<file path="src/rtl/mul_operand_feeder.sv">
// Fetches IEEE-754 operand words from the host FIFO, pairs them A,B and presents them to the multiplier.
// Define MUL_FEEDER_SQUARE_EN to feed each FIFO word to both operands (x*x) instead.
`timescale 1ns/1ps
module mul_operand_feeder #(
  parameter int VEC_LEN = 128,
  parameter int CNT_W   = 8
) (
  input  logic             bus_clk,
  input  logic             reset,
  input  logic             fifo_rd_empty,
  output logic             fifo_rd_en,
  input  logic [31:0]      fifo_rd_data,
  output logic             s_axis_a_tvalid,
  input  logic             s_axis_a_tready,
  output logic [31:0]      s_axis_a_tdata,
  output logic             s_axis_b_tvalid,
  input  logic             s_axis_b_tready,
  output logic [31:0]      s_axis_b_tdata,
  output logic             op_last,
  output logic [CNT_W-1:0] pair_idx,
  output logic             vec_done
);

  localparam logic [CNT_W-1:0] LAST_IDX = CNT_W'(VEC_LEN - 1);

  typedef enum logic [2:0] {
    FETCH_A,
    WAIT_A,
    FETCH_B,
    WAIT_B,
    PRESENT
  } state_t;

  state_t           state;
  state_t           next_state;
  logic             a_ok;
  logic             b_ok;
  logic             pair_done;
  logic             at_last;
  logic [CNT_W-1:0] next_idx;

  always_comb begin
    next_state = state;
    fifo_rd_en = ((state == FETCH_A) || (state == FETCH_B)) && !fifo_rd_empty && !reset;
    // A channel that already handshook counts as done while the other one waits.
    a_ok       = !s_axis_a_tvalid || s_axis_a_tready;
    b_ok       = !s_axis_b_tvalid || s_axis_b_tready;
    pair_done  = (state == PRESENT) && a_ok && b_ok;
    at_last    = (pair_idx == LAST_IDX);
    next_idx   = at_last ? '0 : pair_idx + CNT_W'(1);
    case (state)
      FETCH_A: if (fifo_rd_en) next_state = WAIT_A;
`ifdef MUL_FEEDER_SQUARE_EN
      WAIT_A:  next_state = PRESENT;
`else
      WAIT_A:  next_state = FETCH_B;
`endif
      FETCH_B: if (fifo_rd_en) next_state = WAIT_B;
      WAIT_B:  next_state = PRESENT;
      PRESENT: if (pair_done) next_state = FETCH_A;
      default: next_state = FETCH_A;
    endcase
  end

  always_ff @(posedge bus_clk) begin
    if (reset) begin
      state           <= FETCH_A;
      s_axis_a_tvalid <= 1'b0;
      s_axis_b_tvalid <= 1'b0;
      s_axis_a_tdata  <= '0;
      s_axis_b_tdata  <= '0;
      op_last         <= 1'b0;
      pair_idx        <= '0;
      vec_done        <= 1'b0;
    end else begin
      state    <= next_state;
      vec_done <= pair_done && at_last;
      // Standard FIFO: the word strobed in FETCH_x is on fifo_rd_data during WAIT_x.
      if (state == WAIT_A) begin
        s_axis_a_tdata <= fifo_rd_data;
`ifdef MUL_FEEDER_SQUARE_EN
        s_axis_b_tdata  <= fifo_rd_data;
        s_axis_a_tvalid <= 1'b1;
        s_axis_b_tvalid <= 1'b1;
`endif
      end
      if (state == WAIT_B) begin
        s_axis_b_tdata  <= fifo_rd_data;
        s_axis_a_tvalid <= 1'b1;
        s_axis_b_tvalid <= 1'b1;
      end
      if (s_axis_a_tvalid && s_axis_a_tready) s_axis_a_tvalid <= 1'b0;
      if (s_axis_b_tvalid && s_axis_b_tready) s_axis_b_tvalid <= 1'b0;
      if (pair_done) begin
        pair_idx <= next_idx;
        op_last  <= (next_idx == LAST_IDX);
      end
    end
  end

endmodule

</file>
<file path="config.mk">
export PLATFORM = ihp-sg13g2
export DESIGN_NAME = mul_operand_feeder
export DESIGN_NICKNAME = d
export VERILOG_FILES = /design/src/rtl/mul_operand_feeder.sv
export SDC_FILE = /design/constraint.sdc
export NUM_CORES = 1
export LEC_CHECK = 0
export BUFFER_PORTS_ARGS = -buffer_cell sg13g2_buf_2
export CORE_ASPECT_RATIO = 0.9
export CORE_UTILIZATION = 52
export CTS_CLUSTER_SIZE = 5
export DETAILED_ROUTE_END_ITERATION = 10
export PLACE_DENSITY = 0.82
export SLEW_MARGIN = 20
export SYNTH_ARGS = -nofsm -noshare
export SYNTH_HDL_FRONTEND = slang
export SYNTH_SLANG_ARGS = --single-unit
</file>
<file path="constraint.sdc">
create_clock -name bus_clk -period 1.3 [get_ports bus_clk]
set_input_delay 0.13 -clock bus_clk [delete_from_list [all_inputs] [get_ports bus_clk]]
set_output_delay 0.13 -clock bus_clk [all_outputs]
set_load 0.05 [all_outputs]
</file>
Yosys cells after proc, flatten, opt, wreduce, memory -nomap -nowiden
Cells that the tools add are included.
- add/subtract/negate cells: 1
- equality and inequality tests: 9
- multiplexer cells: 5
- reduce and logical (&&, ||, !) cells: 18
- operator list (operator ; count):
    8-bit by 7-bit == test with 1-bit output, second input constant ; 2
    3-bit case mux with 5 select lines ; 1
    3-bit two-way mux ; 3
    8-bit by 1-bit adder with 8-bit output, second input constant ; 1
    8-bit two-way mux ; 1
    1-bit logical AND ; 7
    3-bit by 2-bit == test with 1-bit output, second input constant ; 2
    2-bit inequality test, second input constant ; 3
    1-bit logical NOT ; 4
    2-bit OR reduction ; 2
    3-bit by 1-bit == test with 1-bit output, second input constant ; 1
    3-bit == test, second input constant ; 1
    3-bit logical NOT ; 1
    1-bit logical OR ; 3
    3-bit AND reduction ; 1
- flip-flop bits (word level): 79
- input bits: 37
- output and inout bits: 77
- logic and storage cells: 41

Longest topological paths before layout
- word-level depth: 6
- gate-level depth with buffers: 6
- depth with buffers taken out: 4

Worst setup path before layout
Ideal clock, no wire load.
- path type: in2out
- from: in reset
- to: out fifo_rd_en
- arrival: 1.018 ns
- required time: 1.170 ns
- setup slack: 0.152 ns
- cell stages on the path: 3
- buffers on the path: 2
- path through: buf_2 -> buf_1 -> nor4_1
- cells in the longest elaborated chain, start to end: 2
- ends and longest elaborated chain (element ; line ; source):
    start, declared ; 9 ; input logic reset,
    1-bit logical NOT ; 44 ; fifo_rd_en = ((state == FETCH_A) || (state == FETCH_B)) && !fifo_rd_empty && !reset;
    1-bit logical AND ; 44 ;
    end, declared ; 11 ; output logic fifo_rd_en,
Every way passes these cells.

Worst setup path after layout
- from: reg state[0]
- to: reg s_axis_a_tdata[3]
- cells in the longest elaborated chain, start to end: 1
- ends and longest elaborated chain (element ; line ; source):
    start, declared ; 34 ; state_t state;
    start signal, assigned ; 76 ; state <= next_state;
    3-bit by 1-bit == test with 1-bit output ; 79 ; if (state == WAIT_A) begin
    end signal, assigned ; 80 ; s_axis_a_tdata <= fifo_rd_data;
    end, declared ; 15 ; output logic [31:0] s_axis_a_tdata,
Every way passes these cells.
A chain may end at the register's enable or synchronous reset.

==> metrics list <==
- The initial antenna violation count is 0.
* Top achievable clock speed: between 800 and 900 MHz
- Slew HR: a little under 90%
- The worst register-to-register path has a depth of 6.
- The tightest min-delay check is of the input pin to register type.
- Placer's final routability congestion estimate: 0.5370
* Largest fanout of any net on the critical path: 8
* Max-fanout violation count: 1
- Worst skew pair latency: 330 ps
* Metal2 usage: between 20% and 30%
- The setup path with the least slack is of type register to register.
- Combined area of all synthesized cells: 6405 µm²
- Number of nets in the finished design: approximately 650
- Routed via count: a little over 3000
- The area growth from synthesis to layout is 40.82%.
- Entering global routing, the biggest net connects 17 pins.
- Clock tree root buffer cell: buf_4
* Number of buffers added by the clock tree synthesis step: 17
* Grt peak-use layer: Metal2
* Die ar.: 21320 µm²
- Across the placement rows, the number of tap cells is 0.
* Largest area contributor in the netlist: dfrbpq_1
* Global Route Usage Sum: 8.914%
- For this configuration, the core starts out at a cell density of between 50% and 60%.
- Post-synthesis register bit count: 79
- Tmin final: roughly 1100 ps
* Final routed wire length divided by cell count: ~22 µm
- Counting instances, the worst hold path has a depth of 4.
- Global routing consumed, on the Metal3 layer, 13.50% of the routing resources.
- I/O pin count: between 100 and 150
- Net Sw Frac: 16.94%
* Final hold violations: 0
- Vias/cell: about 5.0
- Violations in the final reports: fanout limit
* Number of different library cells in the post-synthesis netlist: 28
* CP Launch Type: register
- Sequential share of power: 63.0%
- The repair_antennas step left the layout with diodes totalling 0.
* Number of max-capacitance violations reported: 0
- Unrepaired setup endpoints after global routing: false
- Clock sink total: between 70 and 80
* Final-layout worst hold slack: about 100 ps
- Data arrival time at the worst-slack endpoint: between 1000 and 1500 ps
* Worst endpoint required time: roughly 1500 ps
- Number of rows in the core area: 27
- Internal power: 4.488 mW
- DRC errors left: 0
- The run finished, with violations left.
* Total congestion overflow: 0
- # H-tree levels: 4
- Count of port buffers added during placement: between 100 and 150
- Routed Metal2 length: between 7 and 8 mm
- Total Metal3 wirelength after detailed routing: ~5.8 mm
* Predominant post-synthesis flop cell: dfrbpq_1
- CTS Hold Bufs: 35
* Metal4 Track Usage GR: 0%
* Core ar.: 11900 µm²
* Maximum vdd drop: 11210 µV
- The count of nets left with antenna violations once routing finished came out at 0.
* Crit end category: register
* Estimated wirelength of the detail-placed design: between 10 and 15 mm
- Fraction of post-synthesis cell area in the top cell type by area: between 60% and 70%
* Post-synthesis cell count: about 360
* Main area contributors after synthesis: dfrbpq_1 (60%), nand2_1 (11%), a21oi_1 (9.9%)
- Clock share of power: between 20% and 30%
- The analysis attributes to net switching a power of between 0.9 and 1 mW.
* Bufs on Longest Clock Path: 2
- The first global-routing pass estimated roughly 22 mm of wire.
- Number of pins with negative max-slew slack in the final report: 0
* Syn avg cell area: 17.94 µm²
- Combinational share of power: between 8 and 9%
- Transition time at the pin with the least slew margin: about 320 ps
- Non-filler instance count after layout: between 600 and 700
- Gates resized during post-CTS repair numbered 0.
- Counting tap cells, the placed design contains a total of 560 instances.
- Clock tree from TritonCTS: built
* Layout Skew: between 3 and 4 ps
- Number of design-rule violations left by the first detailed-router iteration: about 190
- After detailed routing, the Metal4 layer carries 186 µm of wire.
- Via count of the first global-routing pass: around 3300
- Total Neg Setup Slack: 0 ps
* Post-synthesis sequential area ratio: 60.42%
- Setup violations remaining at the end of the flow were counted as 0.
- Summed over all cells, the static leakage comes to 242.9 nW.
- Dividing total power by cell area gives a power density of between 500 and 600 nW/µm².
* DIE WIDTH: 152.0 µm
* Count of synthesis-stage warnings from yosys: 1
- Drt pass-1 iters: 4
- Measured along the y axis, the die boundary spans around 140 µm.
- After clock tree synthesis, the setup repair step added 0 buffers.
- The final layout contains routed wiring with a total length of about 14 mm.
- Clock-pin slew was measured on the worst setup and hold paths at 30 ps.
- Of the available clock period, the critical path in the final layout requires between 80% and 90%.
* Ratio of cells with drive above 1 in the final layout: 29.04%
## cell families (layout without fill, tap and decap cells)
group                  after synthesis  count (layout)  synth area share (%)
multiplexers                         2               2                0.5666
AND/OR/NAND/NOR                    167             167                 22.49
other                                1              79                0.1133
buffers and inverters               29             207                 5.042
XOR/XNOR                             2               2                0.4533
AO/OA/AOI/OAI                       77              77                 10.91
flip-flops                          79              79                 60.42
## through the flow
step                      setup WS [ps]  util (%)  power (mW)  area, µm²
after floorplan                   152.3         -       3.687       6971
after global placement            245.6     67.63       3.825       8050
after detailed placement          176.5     67.63       3.833       8050
after CTS                         157.6     75.77       5.428       9019
after global routing              44.85     75.77       5.564       9019
final                             169.9     75.77       5.404       9019
## flip-flops by register name (all words and copies together) (netlist names)
name and cells:
pair_idx 8, s_axis_b_tdata 32, s_axis_b_tvalid 1, s_axis_a_tvalid 1
op_last 1, vec_done 1, s_axis_a_tdata 32, state 3
## Yosys cell counts (3+ instances only)
library cell  count
buf_8             7
a21oi_1          70
buf_2             3
nand3_1           3
nor2b_1           4
dfrbpq_1         79
and2_1            3
nand2_2          31
inv_1             4
nand4_1           5
o21ai_1           7
nand2_1         101
buf_1            15
nor2_1            3
## cell type report
cell class,count,area (µm²)
timing repair buffer,185,1952
sequential,79,3870
multi-input combinational,248,2204
fill,520,2885
tie,79,573.4
inverter,4,21.77
clock buffer,17,391.9
clock inverter,1,5.443
## power by group through the flow
stage,Clock [mW],Combinational [mW],Sequential [mW]
after floorplan,0,0.154,3.53
after global placement,0,0.390,3.43
after detailed placement,0,0.397,3.44
after CTS,1.56,0.462,3.40
after global routing,1.65,0.505,3.41
final,1.53,0.467,3.40
## worst max-delay path, stage by stage, from the launching register on
cell and delay (ps):
dfrbpq_1 240, nor2b_2 180, nor2b_2 160, buf_2 180, buf_8 130, nand2_2 50
a21oi_1 70
## routing by layer
metal | vias up | share of wire [%]
Metal3 | 34 | 43
Metal5 | - | 0
Metal2 | 1382 | 56
Metal4 | 0 | 1.4
Metal1 | 1672 | -
## layout by cell type, fill, tap and decap left out, types with 2 or more instances in the layout
master | Yosys | layout
nor4_1 | 2 | 2
inv_1 | 4 | 5
nand3_1 | 3 | 3
buf_8 | 7 | 20
a21oi_1 | 70 | 70
nand4_1 | 5 | 5
and2_1 | 3 | 3
nor2b_2 | 2 | 2
xnor2_1 | 2 | 2
buf_1 | 15 | 27
nor3_1 | 2 | 2
nand2b_1 | 2 | 2
buf_2 | 3 | 117
tiehi | 1 | 79
buf_4 | 0 | 3
dfrbpq_1 | 79 | 79
nand2_1 | 101 | 101
mux2_1 | 2 | 2
nand2b_2 | 2 | 2
dlygate4sd3_1 | 0 | 35
nor2b_1 | 4 | 4
nand2_2 | 31 | 31
o21ai_1 | 7 | 7
nand3b_1 | 2 | 2
nor2_1 | 3 | 3
## final timing paths
check	from	to	slack, ps
max	state[0]$_SDFFE_PP0P_	s_axis_a_tdata[3]$_SDFFE_PP0P_	170
min	s_axis_b_tready	s_axis_b_tvalid$_SDFFE_PP0P_	100
max reg2reg	state[0]$_SDFFE_PP0P_	s_axis_a_tdata[3]$_SDFFE_PP0P_	170
min reg2reg	op_last$_SDFFE_PP0P_	op_last$_SDFFE_PP0P_	300
Power figures use the tool's default switching activity.
